==> config.mk <==
export PLATFORM = asap7
export DESIGN_NAME = muldiv_unit_flat
export DESIGN_NICKNAME = d
export VERILOG_FILES = /design/src/rtl/muldiv_unit_if.sv /design/src/rtl/muldiv_unit.sv /design/src/flat_wrapper.sv
export SDC_FILE = /design/constraint.sdc
export NUM_CORES = 1
export LEC_CHECK = 0
export BUFFER_PORTS_ARGS = -buffer_cell BUFx2_ASAP7_75t_R
export CELL_PAD_IN_SITES_DETAIL_PLACEMENT = 0
export CELL_PAD_IN_SITES_GLOBAL_PLACEMENT = 1
export CORE_UTILIZATION = 40
export CORNER = BC
export DETAILED_ROUTE_END_ITERATION = 8
export GPL_TIMING_DRIVEN = 1
export PLACE_DENSITY_LB_ADDON = 0.15
export SYNTH_ARGS = -nofsm -noshare
export SYNTH_HDL_FRONTEND = slang
export SYNTH_SLANG_ARGS = --single-unit
==> constraint.sdc <==
# times in ps, capacitances in fF
create_clock -name clk -period 690 [get_ports clk]
set_clock_uncertainty 10 [all_clocks]
set_input_delay 103.5 -clock clk [delete_from_list [all_inputs] [get_ports clk]]
set_output_delay 103.5 -clock clk [all_outputs]
set_load 2 [all_outputs]
==> src/rtl/muldiv_unit_if.sv <==
// Bus between the EX-stage control and the iterative multiply/divide unit.
// The master launches ops and HI/LO moves; the slave reports busy/done and HI/LO.
interface muldiv_unit_if #(
  parameter int WIDTH = 32
);
  logic             start;
  logic [1:0]       op;
  logic [WIDTH-1:0] a;
  logic [WIDTH-1:0] b;
  logic             mthi;
  logic             mtlo;
  logic [WIDTH-1:0] wdata;
  logic             busy;
  logic             done;
  logic [WIDTH-1:0] hi;
  logic [WIDTH-1:0] lo;

  modport master (
    output start, op, a, b, mthi, mtlo, wdata,
    input  busy, done, hi, lo
  );

  modport slave (
    input  start, op, a, b, mthi, mtlo, wdata,
    output busy, done, hi, lo
  );
endinterface

==> src/rtl/muldiv_unit.sv <==
// Iterative MULT/MULTU/DIV/DIVU into HI/LO: WIDTH shift-add or restoring steps
// on operand magnitudes, then one fix-up cycle that applies signs and writes HI/LO.
module muldiv_unit #(
  parameter int WIDTH = 32
) (
  input  logic          clk,
  input  logic          rstn,
  muldiv_unit_if.slave  bus
);
  localparam int CW = $clog2(WIDTH);

  typedef enum logic [1:0] {S_IDLE, S_MUL, S_DIV, S_FIX} state_t;

  state_t             state_reg, state_next;
  logic [CW-1:0]      count_reg;
  logic               busy_reg, done_reg;
  logic [WIDTH-1:0]   hi_reg, lo_reg;
  // work holds {product high, multiplier} for MUL and {remainder, quotient} for DIV
  logic [2*WIDTH-1:0] work_reg;
  logic [WIDTH-1:0]   opb_reg, a_orig_reg;
  logic               sign_a_reg, sign_b_reg, is_div_reg, div_zero_reg;

  logic               idle, accept, sgn_a, sgn_b;
  logic [WIDTH-1:0]   mag_a, mag_b;
  logic [WIDTH:0]     mul_sum, div_shift, div_diff;
  logic [2*WIDTH-1:0] mul_step, div_step, prod_fix;
  logic [WIDTH-1:0]   quo_fix, rem_fix;

  assign idle   = (state_reg == S_IDLE);
  assign accept = idle && bus.start;
  assign sgn_a  = !bus.op[0] && bus.a[WIDTH-1];
  assign sgn_b  = !bus.op[0] && bus.b[WIDTH-1];
  assign mag_a  = sgn_a ? -bus.a : bus.a;
  assign mag_b  = sgn_b ? -bus.b : bus.b;

  assign mul_sum  = {1'b0, work_reg[2*WIDTH-1:WIDTH]}
                  + {1'b0, (work_reg[0] ? opb_reg : {WIDTH{1'b0}})};
  assign mul_step = {mul_sum, work_reg[WIDTH-1:1]};

  // Remainder stays below the divisor, so bit WIDTH of the difference is the borrow.
  assign div_shift = {work_reg[2*WIDTH-1:WIDTH], work_reg[WIDTH-1]};
  assign div_diff  = div_shift - {1'b0, opb_reg};
  assign div_step  = {(div_diff[WIDTH] ? div_shift[WIDTH-1:0] : div_diff[WIDTH-1:0]),
                      work_reg[WIDTH-2:0], !div_diff[WIDTH]};

  assign prod_fix = (sign_a_reg ^ sign_b_reg) ? -work_reg : work_reg;
  assign quo_fix  = (sign_a_reg ^ sign_b_reg) ? -work_reg[WIDTH-1:0] : work_reg[WIDTH-1:0];
  assign rem_fix  = sign_a_reg ? -work_reg[2*WIDTH-1:WIDTH] : work_reg[2*WIDTH-1:WIDTH];

  always_comb begin
    state_next = state_reg;
    case (state_reg)
      S_IDLE: if (bus.start) state_next = bus.op[1] ? S_DIV : S_MUL;
      S_MUL, S_DIV: if (count_reg == CW'(WIDTH-1)) state_next = S_FIX;
      S_FIX:  state_next = S_IDLE;
      default: state_next = S_IDLE;
    endcase
  end

  always_ff @(posedge clk or negedge rstn) begin
    if (!rstn) begin
      state_reg <= S_IDLE;
      busy_reg  <= 1'b0;
      done_reg  <= 1'b0;
    end else begin
      state_reg <= state_next;
      busy_reg  <= (state_next != S_IDLE);
      done_reg  <= (state_reg == S_FIX);
    end
  end

  always_ff @(posedge clk or negedge rstn) begin
    if (!rstn) begin
      count_reg    <= '0;
      hi_reg       <= '0;
      lo_reg       <= '0;
      work_reg     <= '0;
      opb_reg      <= '0;
      a_orig_reg   <= '0;
      sign_a_reg   <= 1'b0;
      sign_b_reg   <= 1'b0;
      is_div_reg   <= 1'b0;
      div_zero_reg <= 1'b0;
    end else begin
      case (state_reg)
        S_IDLE: begin
          if (accept) begin
            count_reg    <= '0;
            work_reg     <= {{WIDTH{1'b0}}, mag_a};
            opb_reg      <= mag_b;
            a_orig_reg   <= bus.a;
            sign_a_reg   <= sgn_a;
            sign_b_reg   <= sgn_b;
            is_div_reg   <= bus.op[1];
            div_zero_reg <= bus.op[1] && (bus.b == '0);
          end else begin
            if (bus.mthi) hi_reg <= bus.wdata;
            if (bus.mtlo) lo_reg <= bus.wdata;
          end
        end
        S_MUL: begin
          work_reg  <= mul_step;
          count_reg <= count_reg + CW'(1);
        end
        S_DIV: begin
          work_reg  <= div_step;
          count_reg <= count_reg + CW'(1);
        end
        S_FIX: begin
          if (!is_div_reg) begin
            {hi_reg, lo_reg} <= prod_fix;
          end else if (div_zero_reg) begin
            hi_reg <= a_orig_reg;
            lo_reg <= {WIDTH{1'b1}};
          end else begin
            hi_reg <= rem_fix;
            lo_reg <= quo_fix;
          end
        end
        default: ;
      endcase
    end
  end

  assign bus.busy = busy_reg;
  assign bus.done = done_reg;
  assign bus.hi   = hi_reg;
  assign bus.lo   = lo_reg;
endmodule

==> src/flat_wrapper.sv <==
// flat-port wrapper written by rule: the top's interface ports become plain ports
module muldiv_unit_flat 
#(
  parameter int WIDTH = 32
)
  (clk, rstn, bus_start, bus_op, bus_a, bus_b, bus_mthi, bus_mtlo, bus_wdata, bus_busy, bus_done, bus_hi, bus_lo);
  muldiv_unit_if #(.WIDTH(WIDTH)) bus_i ();
  input  logic clk;
  input  logic rstn;
  input wire logic [$bits(bus_i.start)-1:0] bus_start;
  input wire logic [$bits(bus_i.op)-1:0] bus_op;
  input wire logic [$bits(bus_i.a)-1:0] bus_a;
  input wire logic [$bits(bus_i.b)-1:0] bus_b;
  input wire logic [$bits(bus_i.mthi)-1:0] bus_mthi;
  input wire logic [$bits(bus_i.mtlo)-1:0] bus_mtlo;
  input wire logic [$bits(bus_i.wdata)-1:0] bus_wdata;
  output wire logic [$bits(bus_i.busy)-1:0] bus_busy;
  output wire logic [$bits(bus_i.done)-1:0] bus_done;
  output wire logic [$bits(bus_i.hi)-1:0] bus_hi;
  output wire logic [$bits(bus_i.lo)-1:0] bus_lo;
  assign bus_i.start = bus_start;
  assign bus_i.op = bus_op;
  assign bus_i.a = bus_a;
  assign bus_i.b = bus_b;
  assign bus_i.mthi = bus_mthi;
  assign bus_i.mtlo = bus_mtlo;
  assign bus_i.wdata = bus_wdata;
  assign bus_busy = bus_i.busy;
  assign bus_done = bus_i.done;
  assign bus_hi = bus_i.hi;
  assign bus_lo = bus_i.lo;
  muldiv_unit #(.WIDTH(WIDTH)) u_core (.clk(clk), .rstn(rstn), .bus(bus_i));
endmodule
# Word-level counts from Yosys, hierarchy flattened
# Cells that the tools add are included.
totals:
  reg_bits: 205
  output_inout_bits: 66
  in_bits: 103
  wordCells: 73
classes:
  n_reduce_logical: 18
  n_eq_ne: 8
  add_sub_neg: 8
  bitwise: 1
  mux: 25
ops:
  columns: ["cell", "n"]
  rows:
  - ["$mux W32", 14]
  - ["$pmux W64 S3", 1]
  - ["$mux W64", 2]
  - ["$neg A32 Y32", 4]
  - ["$pmux W32 S2", 2]
  - ["$neg A64 Y64", 1]
  - ["$add A32 B32 Y33", 1]
  - ["$sub A33 B32 Y33", 1]
  - ["$logic_not A32 Y1", 1]
  - ["$pmux W5 S2", 1]
  - ["$ne A2 B2 Y1 const B", 4]
  - ["$mux W2", 3]
  - ["$pmux W2 S3", 1]
  - ["$reduce_and A2 Y1", 3]
  - ["$reduce_and A3 Y1", 2]
  - ["$reduce_bool A2 Y1", 3]
  - ["$add A5 B1 Y5 const B", 1]
  - ["$eq A5 B5 Y1 const B", 1]
  - ["$mux W5", 1]
  - ["$eq A2 B2 Y1 const B", 2]
  - ["$logic_and A1 B1 Y1", 4]
  - ["$reduce_bool A3 Y1", 1]
  - ["$eq A2 B1 Y1 const B", 1]
  - ["$logic_not A1 Y1", 2]
  - ["3 further kinds", 3]

# Logic depth before layout (Yosys ltp)
# Gate-level depths: netlist (run 1).
logic_depth:
  word_depth: 5
  mapped_depth: 18
  depth_no_buf: 13

# Least setup slack after synthesis (run 1)
# OpenSTA, ideal clock, no wires.
synth_path:
  path_type: "register to register"
  startpoint: "register u_core.work_reg[0]"
  endpoint: "register u_core.work_reg[61]"
  path_stages_with_launch: 19
  setup_time_ps: 14.9
  synth_period_minus_slack_ps: 473.3
  slack_ps: 216.7
  path_buffers: 6
  arrival_ps: 448.4
  required_ps: 665.1
  cell_sequence: "DFFASRHQNx1 BUFx2 BUFx2 BUFx2 BUFx2 BUFx2 BUFx2 NOR2x1 FAx1 AOI221x1 AO221x1 AOI221x1 OR3x1 OR4x1 AND3x1 OA21x2 OA21x2 XNOR2x2 AO221x1"
synth_between:
  elab_chain_len: 3
synth_lines:
  columns: ["item", "line_no", "source"]
  rows:
  - ["start, declared", "muldiv_unit.sv:19", "logic [2*WIDTH-1:0] work_reg;"]
  - ["start signal, assigned", "muldiv_unit.sv:89", "work_reg <= {{WIDTH{1'b0}}, mag_a};"]
  - ["start signal, assigned", "muldiv_unit.sv:102", "work_reg <= mul_step;"]
  - ["start signal, assigned", "muldiv_unit.sv:106", "work_reg <= div_step;"]
  - ["$mux W32", "muldiv_unit.sv:37", "+ {1'b0, (work_reg[0] ? opb_reg : {WIDTH{1'b0}})};"]
  - ["$add A32 B32 Y33", "muldiv_unit.sv:37", null]
  - ["$pmux W64 S3", "muldiv_unit.sv:85", "case (state_reg)"]
# Every way passes these cells.
# A chain may end at the register's enable or synchronous reset.

# Final worst setup path (run 1)
layout_path:
  startpoint: "register u_core.state_reg[0]"
  endpoint: "register u_core.work_reg[63]"
layout_between:
  elab_chain_len: 4
  word_cells_on_any_way: 8
  classes_between: "eq/ne: 3; mux: 1; reduce/logical: 4"
layout_lines:
  columns: ["item", "line_no", "source"]
  rows:
  - ["start, declared", "muldiv_unit.sv:14", "state_t state_reg, state_next;"]
  - ["start signal, assigned", "muldiv_unit.sv:66", "state_reg <= state_next;"]
  - ["$logic_not A2 Y1", "muldiv_unit.sv:29, muldiv_unit.sv:85", null]
  - ["$logic_and A1 B1 Y1", "muldiv_unit.sv:30", "assign accept = idle && bus.start;"]
  - ["$ne A2 B2 Y1 (no line)", null, null]
  - ["$reduce_and A2 Y1 (no line)", null, null]
# Parallel ways exist; a longest one is shown, timed or not.

==> results.md, run 1 <==
- Final Slew Violations: 0
- Tot Pwr: 5.534 mW
- Row count: 99
- Seq/Total Area, Yosys: 26.50%
- Max-cap viol count: 0
- Die Wd: 29.07 µm
- Crit Reg-Reg Startpoint: u_core.state_reg[0]
- Total die area: 845.3 µm²
- Die Ht: 29.07 µm
- Slowest stage cell, crit path: INVx1
- RSZ-0062 raised after global routing: false
- Pwr per Cell Area: 17570 mW/mm²
- Final Setup Violations: 0
- Peak VDD IR: 5.659 mV
- Crit path launch: u_core.state_reg[0]
- Slack of the worst reg-to-reg path: 194 ps
- Reg2reg end: u_core.work_reg[63]
- Min Tclk post-route: 496.2 ps
- Max reg flops: 64
- Outcome: finished clean
- Final Net Count: 2637
- Hpwl dp: 7174 µm
- Period utilization: 71.91%
- Leak Pwr: 180.6 nW
- M3 Routed Length: 4312 µm
- Vias in the first global route: 20627
- Num ports: 169
- Worst skew pair latency: 67 ps
- Worst min path class: reg2reg
- Final Hold Fails: 0
- Worst Tran Pin Value: 242.8 ps
- Core area: 721.7 µm²
- Initial core utilization: 40.63%
- Vias: 24488
- Placed Cells: 2763
- DR WL M4: 1051 µm
- Ys async rst share: 100.0%
- Internal power: 3.083 mW
- Antenna cells: 0
- Worst Setup Start Kind: flop
- Crit end category: flop
- Setup TNS: 0 ps
- Clk buf depth: 3
- Seq pwr share: 22.6%
- Gate power share: 70.3%
- H-tree depth: 1
- Hold-fix buffers at CTS: 0
- Layout area overhead: 7.424%
- Worst path buffer plus inverter count: 2
- Critical path arrival: 536 ps
- Setup Buffers After CTS: 0
- Count of cell types in the netlist: 42
- Syn Area/Cell: 0.1264 µm²
- Clk sinks: 205
- FF+latch count, synth: 205
- Switching power share of the total: 44.29%
- CP top delay family: simple AND/OR/NAND/NOR gates
- Share of cells above drive strength 1: 37.12%
- Worst Path Max Fanout: 42
- Syn Inst Count: 2320
- WP depth: 6
- Worst setup margin: 193.8 ps
- CTS tree: done
- M2 Routed Length: 3911 µm
- R2R depth: 6
- Switching pwr: 2.451 mW
- Total Wirelength: 9431 µm
- Fmax: 2015 MHz
- Mapped Area: 293.2 µm²
- Worst-path clk slew: 14 ps
- # DRC: 0
- Crit path capture: u_core.work_reg[63]
- CP max stage delay: 100 ps
- GRT overflow: 0
- IO buf count: 168
- Via density: 8.790
- Iteration-0 DRC Markers: 774
- # resized after CTS: 0
- Total CTS buffers: 15
- Clk network pwr share: 7.2%
- YS warnings: 1
- CP Class: reg2reg
- Post-route ant nets: 0
- WP data required: 730 ps
- Largest net degree at the start of global routing: 82
- GRT Total Usage: 12.78%
- Most used cell, CP: INVx1
- Critical path, cell by cell: INVx1, NAND2x1, AND3x2, INVx1, OA211x2, AOI22x1
- First-pass GRT wire length: 13480 µm
- Max-slew headroom: 24.13%
- Prevailing post-synth register cell: DFFASRHQNx1
- Non-filler cells, final: 2786
- Post-Place Setup Slack: 202.8 ps
- Drt wl/cell: 3.385 µm
- Clock tree root driver cell: BUFx8
- GP Congestion: 0.6225
- TritonRoute pass-1 iters: 6
- Final core occ: 43.64%
## cells in the final DEF (no fill, tap or decap), drive strengths merged, types with 15 or more instances in the layout
cell type,synthesis,final
OR4,30,30
AND4,39,39
AND2,152,152
AO221,80,80
OAI21,48,48
AO22,22,22
AOI21,68,68
OR5,17,17
INV,180,181
OA21,139,139
TIEHI,1,205
OR3,84,84
OA211,75,75
DFFASRHQN,205,205
OR2,80,80
MAJ,33,33
XNOR2,174,174
AND5,21,21
NAND2,63,63
AO21,254,254
AO222,15,15
AND3,99,99
AO32,20,20
BUF,192,204
XOR2,41,41
AOI211,21,21
NOR2,103,103
## Yosys cell counts (68+ instances only)
cell type	n	area [µm²]
AO221x1	80	11.66
OR2x2	80	6.998
OR3x1	84	7.348
XNOR2x2	174	27.91
AOI21x1	68	7.932
AND3x1	99	8.661
BUFx2	192	14.00
AO21x1	253	22.13
OA211x2	75	8.748
OA21x2	139	14.19
DFFASRHQNx1	205	77.71
INVx1	180	7.873
NOR2x1	103	9.010
AND2x2	152	13.30
## power by group through the flow
| stage | Combinational [mW] | Sequential (mW) | Clock (mW) |
|---|---|---|---|
| after detailed placement | 3.84 | 1.25 | 0 |
| after CTS | 3.85 | 1.24 | 0.400 |
| after global placement | 3.83 | 1.25 | 0 |
| after global routing | 4.02 | 1.26 | 0.414 |
| final | 3.89 | 1.25 | 0.397 |
| after floorplan | 3.59 | 0.932 | 0 |
## kinds of logic after synthesis
| family | share of synthesized area [%] |
|---|---|
| buf+inv | 7.459 |
| flops | 26.50 |
| xor+xnor | 11.76 |
| compound gates | 30.91 |
| simple gates | 21.74 |
| fa+ha+maj | 1.616 |
| other cells | 0.01492 |
## layout make-up
class	instances	area (µm²)
Clock buffer	21	5.234
Clock inverter	2	0.5249
Fill cell	3855	406.7
Inverter	180	7.873
Multi-Input combinational cell	1742	193.6
Sequential cell	205	77.71
Tap cell	248	7.232
Tie cell	205	8.967
Timing Repair Buffer	183	13.82
## per-stage QoR
stage | area, µm² | hold WS, ps
global route | 315.0 | 29.58
CTS | 315.0 | 28.76
detailed placement | 309.2 | 28.49
finish | 315.0 | 28.50
global placement | 309.1 | 28.39
floorplan | 302.1 | 26.90
## routing by layer
metal,part of all wire (%),track usage [%]
M7,0,0
M6,0,0
M3,46,24.18
M5,1.7,1.562
M2,41,33.14
M4,11,3.690
## worst min-delay path by stage
stage	startpoint	to	slack, ps	cells after the start
after floorplan	u_core.bus.lo[28]	u_core.bus.lo[28]	27	1
after global placement	u_core.bus.lo[25]	u_core.bus.lo[25]	28	1
after detailed placement	u_core.bus.lo[16]	u_core.bus.lo[16]	28	1
after CTS	u_core.bus.lo[16]	u_core.bus.lo[16]	29	1
after global routing	u_core.bus.lo[16]	u_core.bus.lo[16]	30	1
final	u_core.bus.lo[28]	u_core.bus.lo[28]	29	1
Power figures use the tool's default switching activity.
==> run 2: changes to the inputs <==
--- a/config.mk
+++ b/config.mk
@@ -5,6 +5,7 @@
 export SDC_FILE = /design/constraint.sdc
 export NUM_CORES = 1
 export LEC_CHECK = 0
+export ABC_AREA = 1
 export BUFFER_PORTS_ARGS = -buffer_cell BUFx2_ASAP7_75t_R
 export CELL_PAD_IN_SITES_DETAIL_PLACEMENT = 0
 export CELL_PAD_IN_SITES_GLOBAL_PLACEMENT = 1
==> constraint.sdc (replaced) <==
# times in ps, capacitances in fF
create_clock -name clk -period 440 [get_ports clk]
set_clock_uncertainty 10 [all_clocks]
set_input_delay 66 -clock clk [delete_from_list [all_inputs] [get_ports clk]]
set_output_delay 66 -clock clk [all_outputs]
set_load 2 [all_outputs]
==> run 2 against run 1 <==
Effect of this change:
- total power increased by 92%
- die area increased by 17%
- register-to-register slack got worse by 130 ps
- sequential share of layout area decreased by 3.7 points
- design area increased by 18%
- first-iteration DRC count decreased by 27%
- routed wire length increased by 16%
- combinational power increased by 110%
- utilization decreased by 0.30 points
- non-clock buffer count increased by 50
- global-route usage increased by 0.14 points
- critical endpoint is now u_core.work_reg[49]
- largest cell class unchanged
- largest power group unchanged
==> results.md, run 2 <==
- Row count: 108 (+9.1%)
- Final Setup Violations: 0 (unchanged)
- Crit end category: flop
- Hpwl dp: 8893 µm (+24%)
- Num ports: 169 (unchanged)
- Total CTS buffers: 14 (-1)
- YS warnings: 1 (unchanged)
- IO buf count: 168 (unchanged)
- Fmax: 2653 MHz (+32%)
- Dominant cells by area after synthesis: DFFASRHQNx1 22%, AOI21x1 9.0%, OAI21x1 8.2%, NOR2x1 7.9%, NAND2x1 7.8%
- Hold-fix buffers at CTS: 17 (+17)
- Share of cells above drive strength 1: 23.81% (-13 points)
- WP data required: 481 ps (-248 ps)
- Peak VDD IR: 9.100 mV (+61%)
- Reg2reg end: u_core.work_reg[49]
- Ys async rst share: 100.0% (unchanged)
- Mapped Area: 346.2 µm² (+18%)
- Hold Path Origin: bus_a[5]
- Slack of the worst reg-to-reg path: 63 ps (-131 ps)
- Drt wl/cell: 3.089 µm (-8.7%)
- Vias in the first global route: 23753 (+15%)
- Most frequent cells in the layout: 425 x INVx1, 311 x NOR2x1, 309 x NAND2x1
- GP Congestion: 0.6524 (+4.8%)
- Tot Pwr: 10.65 mW (+92%)
- Clk sinks: 205 (unchanged)
- Initial core utilization: 40.42% (-0.21 points)
- Worst Setup Start Kind: flop
- Antenna cells: 0 (unchanged)
- Total Wirelength: 10970 µm (+16%)
- First-pass GRT wire length: 15520 µm (+15%)
- Largest net degree at the start of global routing: 130 (+59%)
- Multi-input logic area: 232.4 µm² (+20%)
- Via density: 7.823 (-11%)
- Crit Reg-Reg Startpoint: u_core.work_reg[31]
- Die Wd: 31.42 µm (+8.1%)
- GRT overflow: 0 (unchanged)
- Hold path depth: 2 (+1)
- Worst min path class: in2reg
- Vias: 27781 (+13%)
- Hold WS: 6.354 ps (-22.15 ps)
- TritonRoute pass-1 iters: 4 (-2)
- Setup TNS: 0 ps (unchanged)
- Period utilization: 85.66% (+14 points)
- Worst hold path endpoint: u_core.a_orig_reg[5]
- Filler cell count: 4650 (+21%)
- Slowest stage cell, crit path: DFFASRHQNx1
- CP max stage delay: 64 ps (-36 ps)
- R2R depth: 14 (+8)
- Syn Area/Cell: 0.1161 µm² (-8.1%)
- Worst Tran Pin Value: 246.0 ps (+3.194 ps)
- Die Ht: 31.42 µm (+8.1%)
- # resized after CTS: 0 (unchanged)
- Reg area: 77.71 µm² (unchanged)
- Final Hold Fails: 0 (unchanged)
- Max reg flops: 64 (unchanged)
- Setup Buffers After CTS: 0 (unchanged)
- Top cells by count, synth: 426 x INVx1, 312 x NOR2x1, 309 x NAND2x1
- Worst Path Max Fanout: 24 (-43%)
- Clock tree root driver cell: BUFx8
- Layout area overhead: 7.247%
- Seq/Total Area, Yosys: 22.45% (-4.1 points)
- Pwr per Cell Area: 28690 mW/mm² (+63%)
- Final Slew Violations: 0 (unchanged)
- H-tree depth: 1 (unchanged)
- Min Tclk post-route: 376.9 ps (-119.3 ps)
- Outcome: finished clean
- # DRC: 0 (unchanged)
- Count of cell types in the netlist: 50 (+19%)
- Final Net Count: 3377 (+28%)
- FF+latch count, synth: 205 (unchanged)
- Total die area: 987.2 µm² (+17%)
- Max-slew headroom: 23.14% (-1.0 points)
- Critical path arrival: 418 ps (-118 ps)
- Post-route ant nets: 0 (unchanged)
- Synth top area share: 22.45% (-4.1 points)
- Count leader, synth: INVx1
- RSZ-0062 raised after global routing: false
- Worst skew pair latency: 67 ps (about the same)
- GRT Total Usage: 12.93% (+0.14 points)
- Commonest non-fill, non-tap cell in the layout: INVx1
- CP Class: reg2reg
- Core area: 856.6 µm² (+19%)
- Prevailing post-synth register cell: DFFASRHQNx1
- Worst-path clk slew: 15 ps (about the same)
- Post-synth top area cell: DFFASRHQNx1
- Iteration-0 DRC Markers: 564 (-27%)
- Max-cap viol count: 0 (unchanged)
- Critical path, cell by cell: INVx1, NOR2x1, FAx1, OAI21x1, AOI21x1, NAND2x1, AOI21x1, OAI21x1, NAND3x1, NAND2x2, BUFx6f, NAND2x1, AOI21x1, NAND2x1
- Leak Pwr: 204.8 nW (+13%)
- CTS tree: done
- Clk buf depth: 3 (unchanged)
- Syn Inst Count: 2981 (+28%)
==> run 2: changes by cell type in the layout (fill, tap and decap cells not counted), sizes merged, moves of 104 or more <==
cell   previous run  this run
OAI21            48       242
NOR2            103       344
XOR2             41       145
NAND2            63       330
XNOR2           174        31
AOI21            68       266
INV             181       468
==> run 2: report_power, final <==
group          switching [mW]  internal, mW  leakage, nW
registers               0.562          1.25         24.2
clock network           0.286         0.320         5.18
logic                    4.90          3.33          175
==> run 2: worst max-delay path by stage <==
stage / start / end / slack (ps) / depth (start not counted)
2_1_floorplan: u_core.work_reg[31] / u_core.work_reg[59] / 129 / 15
3_3_place_gp: u_core.work_reg[31] / u_core.work_reg[45] / 90 / 14
3_5_place_dp: u_core.work_reg[31] / u_core.work_reg[41] / 88 / 14
4_1_cts: u_core.work_reg[31] / u_core.work_reg[60] / 86 / 13
5_1_grt: u_core.work_reg[31] / u_core.work_reg[49] / 54 / 14
6_report: u_core.work_reg[31] / u_core.work_reg[49] / 63 / 14
==> run 2: cell families after synthesis <==
family / synth area share, %
other: 0.01263
AO/OA/AOI/OAI: 30.83
adder cells (fa/ha/maj): 0.2316
buffers and inverters: 10.47
AND/OR/NAND/NOR: 27.84
XOR/XNOR: 8.166
flip-flops: 22.45
==> run 2: routing by layer <==
| layer | vias up | track usage [%] | wire (µm) |
|---|---|---|---|
| M7 | - | 0 | 0 |
| M6 | 0 | 0 | 4 |
| M5 | 4 | 1.615 | 206 |
| M4 | 169 | 3.929 | 1184 |
| M3 | 1786 | 24.37 | 4949 |
| M2 | 15783 | 33.24 | 4626 |
| M1 | 10039 | - | - |
==> run 2: area by class of cell <==
class | instances | area share (%)
repair buffers | 233 | 4.861
well taps | 271 | 2.128
tie cells | 205 | 2.415
clock inverters | 5 | 0.1139
clock buffers | 19 | 1.339
multi-input cells | 2150 | 62.59
flip-flops and latches | 205 | 20.93
inverters | 463 | 5.627
==> run 2: metrics by stage <==
step	util [%]	area, µm²	setup WS, ps	std cells
after detailed placement	42.56	364.6	88.44	3509
after global routing	43.35	371.3	54.08	3551
after CTS	43.34	371.2	85.66	3550
after floorplan	-	355.1	129.2	3185
final	43.35	371.3	63.11	3551
after global placement	42.56	364.6	89.76	3509
==> run 2: critical path: cells and delay by family (launching register included) <==
family | cells | cell delay (ps)
flops | 1 | 64
buf+inv | 2 | 47
compound gates | 5 | 76
fa+ha+maj | 1 | 35
simple gates | 6 | 102
==> run 3: changes to the inputs <==
--- a/config.mk
+++ b/config.mk
@@ -7,7 +7,7 @@
 export LEC_CHECK = 0
 export ABC_AREA = 1
 export BUFFER_PORTS_ARGS = -buffer_cell BUFx2_ASAP7_75t_R
-export CELL_PAD_IN_SITES_DETAIL_PLACEMENT = 0
+export CELL_PAD_IN_SITES_DETAIL_PLACEMENT = 1
 export CELL_PAD_IN_SITES_GLOBAL_PLACEMENT = 1
 export CORE_UTILIZATION = 40
 export CORNER = BC
==> run 3 against run 2 <==
Effect of this change:
- critical path depth unchanged
- non-clock buffer count down 3
- clock power up 2%
- setup slack worse by 6.4 ps
==> results.md, run 3 (same netlist as run 2, synthesis figures left out) <==
- Outcome: finished clean
- Clk network pwr share: 5.8% (about the same)
- Placed Cells: 3509 (unchanged)
- Peak VDD IR: 10.83 mV (+19%)
- Seq pwr share: 17.0% (about the same)
- Max-slew headroom: 14.18% (-9.0 points)
- Non-filler cells, final: 3550 (-0.028%)
- Commonest non-fill, non-tap cell in the layout: INVx1
- Clk sinks: 205 (unchanged)
- Final Net Count: 3375 (-0.059%)
- Gate power share: 77.3% (about the same)
- TritonRoute pass-1 iters: 4 (unchanged)
- Total die area: 987.2 µm² (unchanged)
- Final core occ: 43.41% (+0.066 points)
- Switching pwr: 5.812 mW (+1.1%)
- Worst-path clk slew: 17 ps (+2 ps)
- Max-cap viol count: 0 (unchanged)
- IO buf count: 168 (unchanged)
- Clk buf depth: 3 (unchanged)
- Switching power share of the total: 54.25% (+0.27 points)
- WP data required: 481 ps (about the same)
- Setup TNS: 0 ps (unchanged)
- Share of cells above drive strength 1: 23.79% (about the same)
- Fmax: 2609 MHz (-1.7%)
- # resized after CTS: 0 (unchanged)
- GRT overflow: 0 (unchanged)
- Critical path arrival: 425 ps (+6 ps)
- Total Wirelength: 11300 µm (+3.0%)
- CTS tree: done
- Initial core utilization: 40.42% (unchanged)
- Worst min path class: in2reg
- Final Setup Violations: 0 (unchanged)
- Max reg flops: 64 (unchanged)
- H-tree depth: 1 (unchanged)
- Worst skew pair latency: 70 ps (+2 ps)
- Layout area overhead: 7.412%
- Min Tclk post-route: 383.3 ps (+6.444 ps)
- Period utilization: 87.12% (+1.5 points)
- Hold-fix buffers at CTS: 14 (-3)
- Crit end category: flop
- Leak Pwr: 204.8 nW (about the same)
- Tot Pwr: 10.71 mW (+0.56%)
- Final Hold Fails: 0 (unchanged)
- Via density: 7.863 (+0.51%)
- Largest net degree at the start of global routing: 130 (unchanged)
- Core area: 856.6 µm² (unchanged)
- Most frequent cells in the layout: 425 x INVx1, 311 x NOR2x1, 309 x NAND2x1
- GRT Total Usage: 13.37% (+0.45 points)
- Post-route ant nets: 0 (unchanged)
- Vias: 27914 (+0.48%)
- Worst Path Max Fanout: 24 (unchanged)
- Row count: 108 (unchanged)
- Pwr per Cell Area: 28810 mW/mm² (+0.41%)
- Worst Setup Start Kind: flop
- Vias in the first global route: 24719 (+4.1%)
- # DRC: 0 (unchanged)
- Total CTS buffers: 15 (+1)
- Hpwl dp: 9240 µm (+3.9%)
- RSZ-0062 raised after global routing: false
- Hold WS: 2.325 ps (-4.029 ps)
- Worst Tran Pin Value: 274.6 ps (+28.66 ps)
- First-pass GRT wire length: 16110 µm (+3.8%)
- Num ports: 169 (unchanged)
- Iteration-0 DRC Markers: 558 (-1.1%)
- Setup Buffers After CTS: 0 (unchanged)
- Internal power: 4.901 mW (about the same)
- Clock tree root driver cell: BUFx8
- GP Congestion: 0.6524 (unchanged)
- CP Class: reg2reg
- Drt wl/cell: 3.183 µm (+3.0%)
- Final Slew Violations: 0 (unchanged)
- Die Ht: 31.42 µm (unchanged)
- Die Wd: 31.42 µm (unchanged)
- Antenna cells: 0 (unchanged)
## run 3: power groups by stage
stage | combinational (mW) | clock [mW] | sequential [mW]
2_1_floorplan | 7.33 | 0 | 1.53
3_3_place_gp | 8.14 | 0 | 1.81
3_5_place_dp | 8.19 | 0 | 1.82
4_1_cts | 8.21 | 0.625 | 1.80
5_1_grt | 8.55 | 0.645 | 1.83
6_report | 8.28 | 0.618 | 1.82
## run 3: path summary, 6_finish.rpt
kind	end	slack (ps)	from	cells after the start
worst max register to register	u_core.work_reg[49]	57	u_core.work_reg[31]	14
worst min register to register	u_core.a_orig_reg[0]	29	u_core.a_orig_reg[0]	1
min in group asynchronous	u_core.bus.lo[20]	12	rstn	2
worst min-delay path	u_core.a_orig_reg[22]	2	bus_a[22]	2
worst max-delay path	u_core.work_reg[49]	57	u_core.work_reg[31]	14
max in group asynchronous	u_core.work_reg[39]	284	rstn	3
## run 3: per-stage QoR
step | instance area (µm²) | worst slack [ps]
3_3_place_gp | 364.6 | 89.76
2_1_floorplan | 355.1 | 129.2
5_1_grt | 371.9 | 52.04
6_report | 371.9 | 56.67
4_1_cts | 371.8 | 83.21
3_5_place_dp | 364.6 | 88.43
## run 3: area by class of cell
class	instances	area [µm²]
Fill cell	5893	484.7
Tap cell	271	7.902
Clock buffer	19	4.768
Multi-Input combinational cell	2150	232.4
Inverter	463	20.89
Clock inverter	7	1.414
Tie cell	205	8.967
Sequential cell	205	77.71
Timing Repair Buffer	230	17.83
## run 3: layer usage
| layer | wire [µm] | vias up | track usage [%] |
|---|---|---|---|
| M1 | - | 10035 | - |
| M2 | 4713 | 16054 | 34.24 |
| M3 | 5246 | 1668 | 25.88 |
| M4 | 1112 | 151 | 3.351 |
| M5 | 212 | 6 | 1.583 |
| M6 | 15 | 0 | 0.1500 |
| M7 | 0 | - | 0 |
## run 3: critical path, stage by stage (launching register included)
cell,delay [ps]
DFFASRHQNx1,66
INVx1,21
NOR2x1,14
FAx1,34
OAI21x1,16
AOI21x1,18
NAND2x1,11
AOI21x1,15
OAI21x1,14
NAND3x1,16
NAND2x2,27
BUFx6f,27
NAND2x1,27
AOI21x1,12
NAND2x1,9
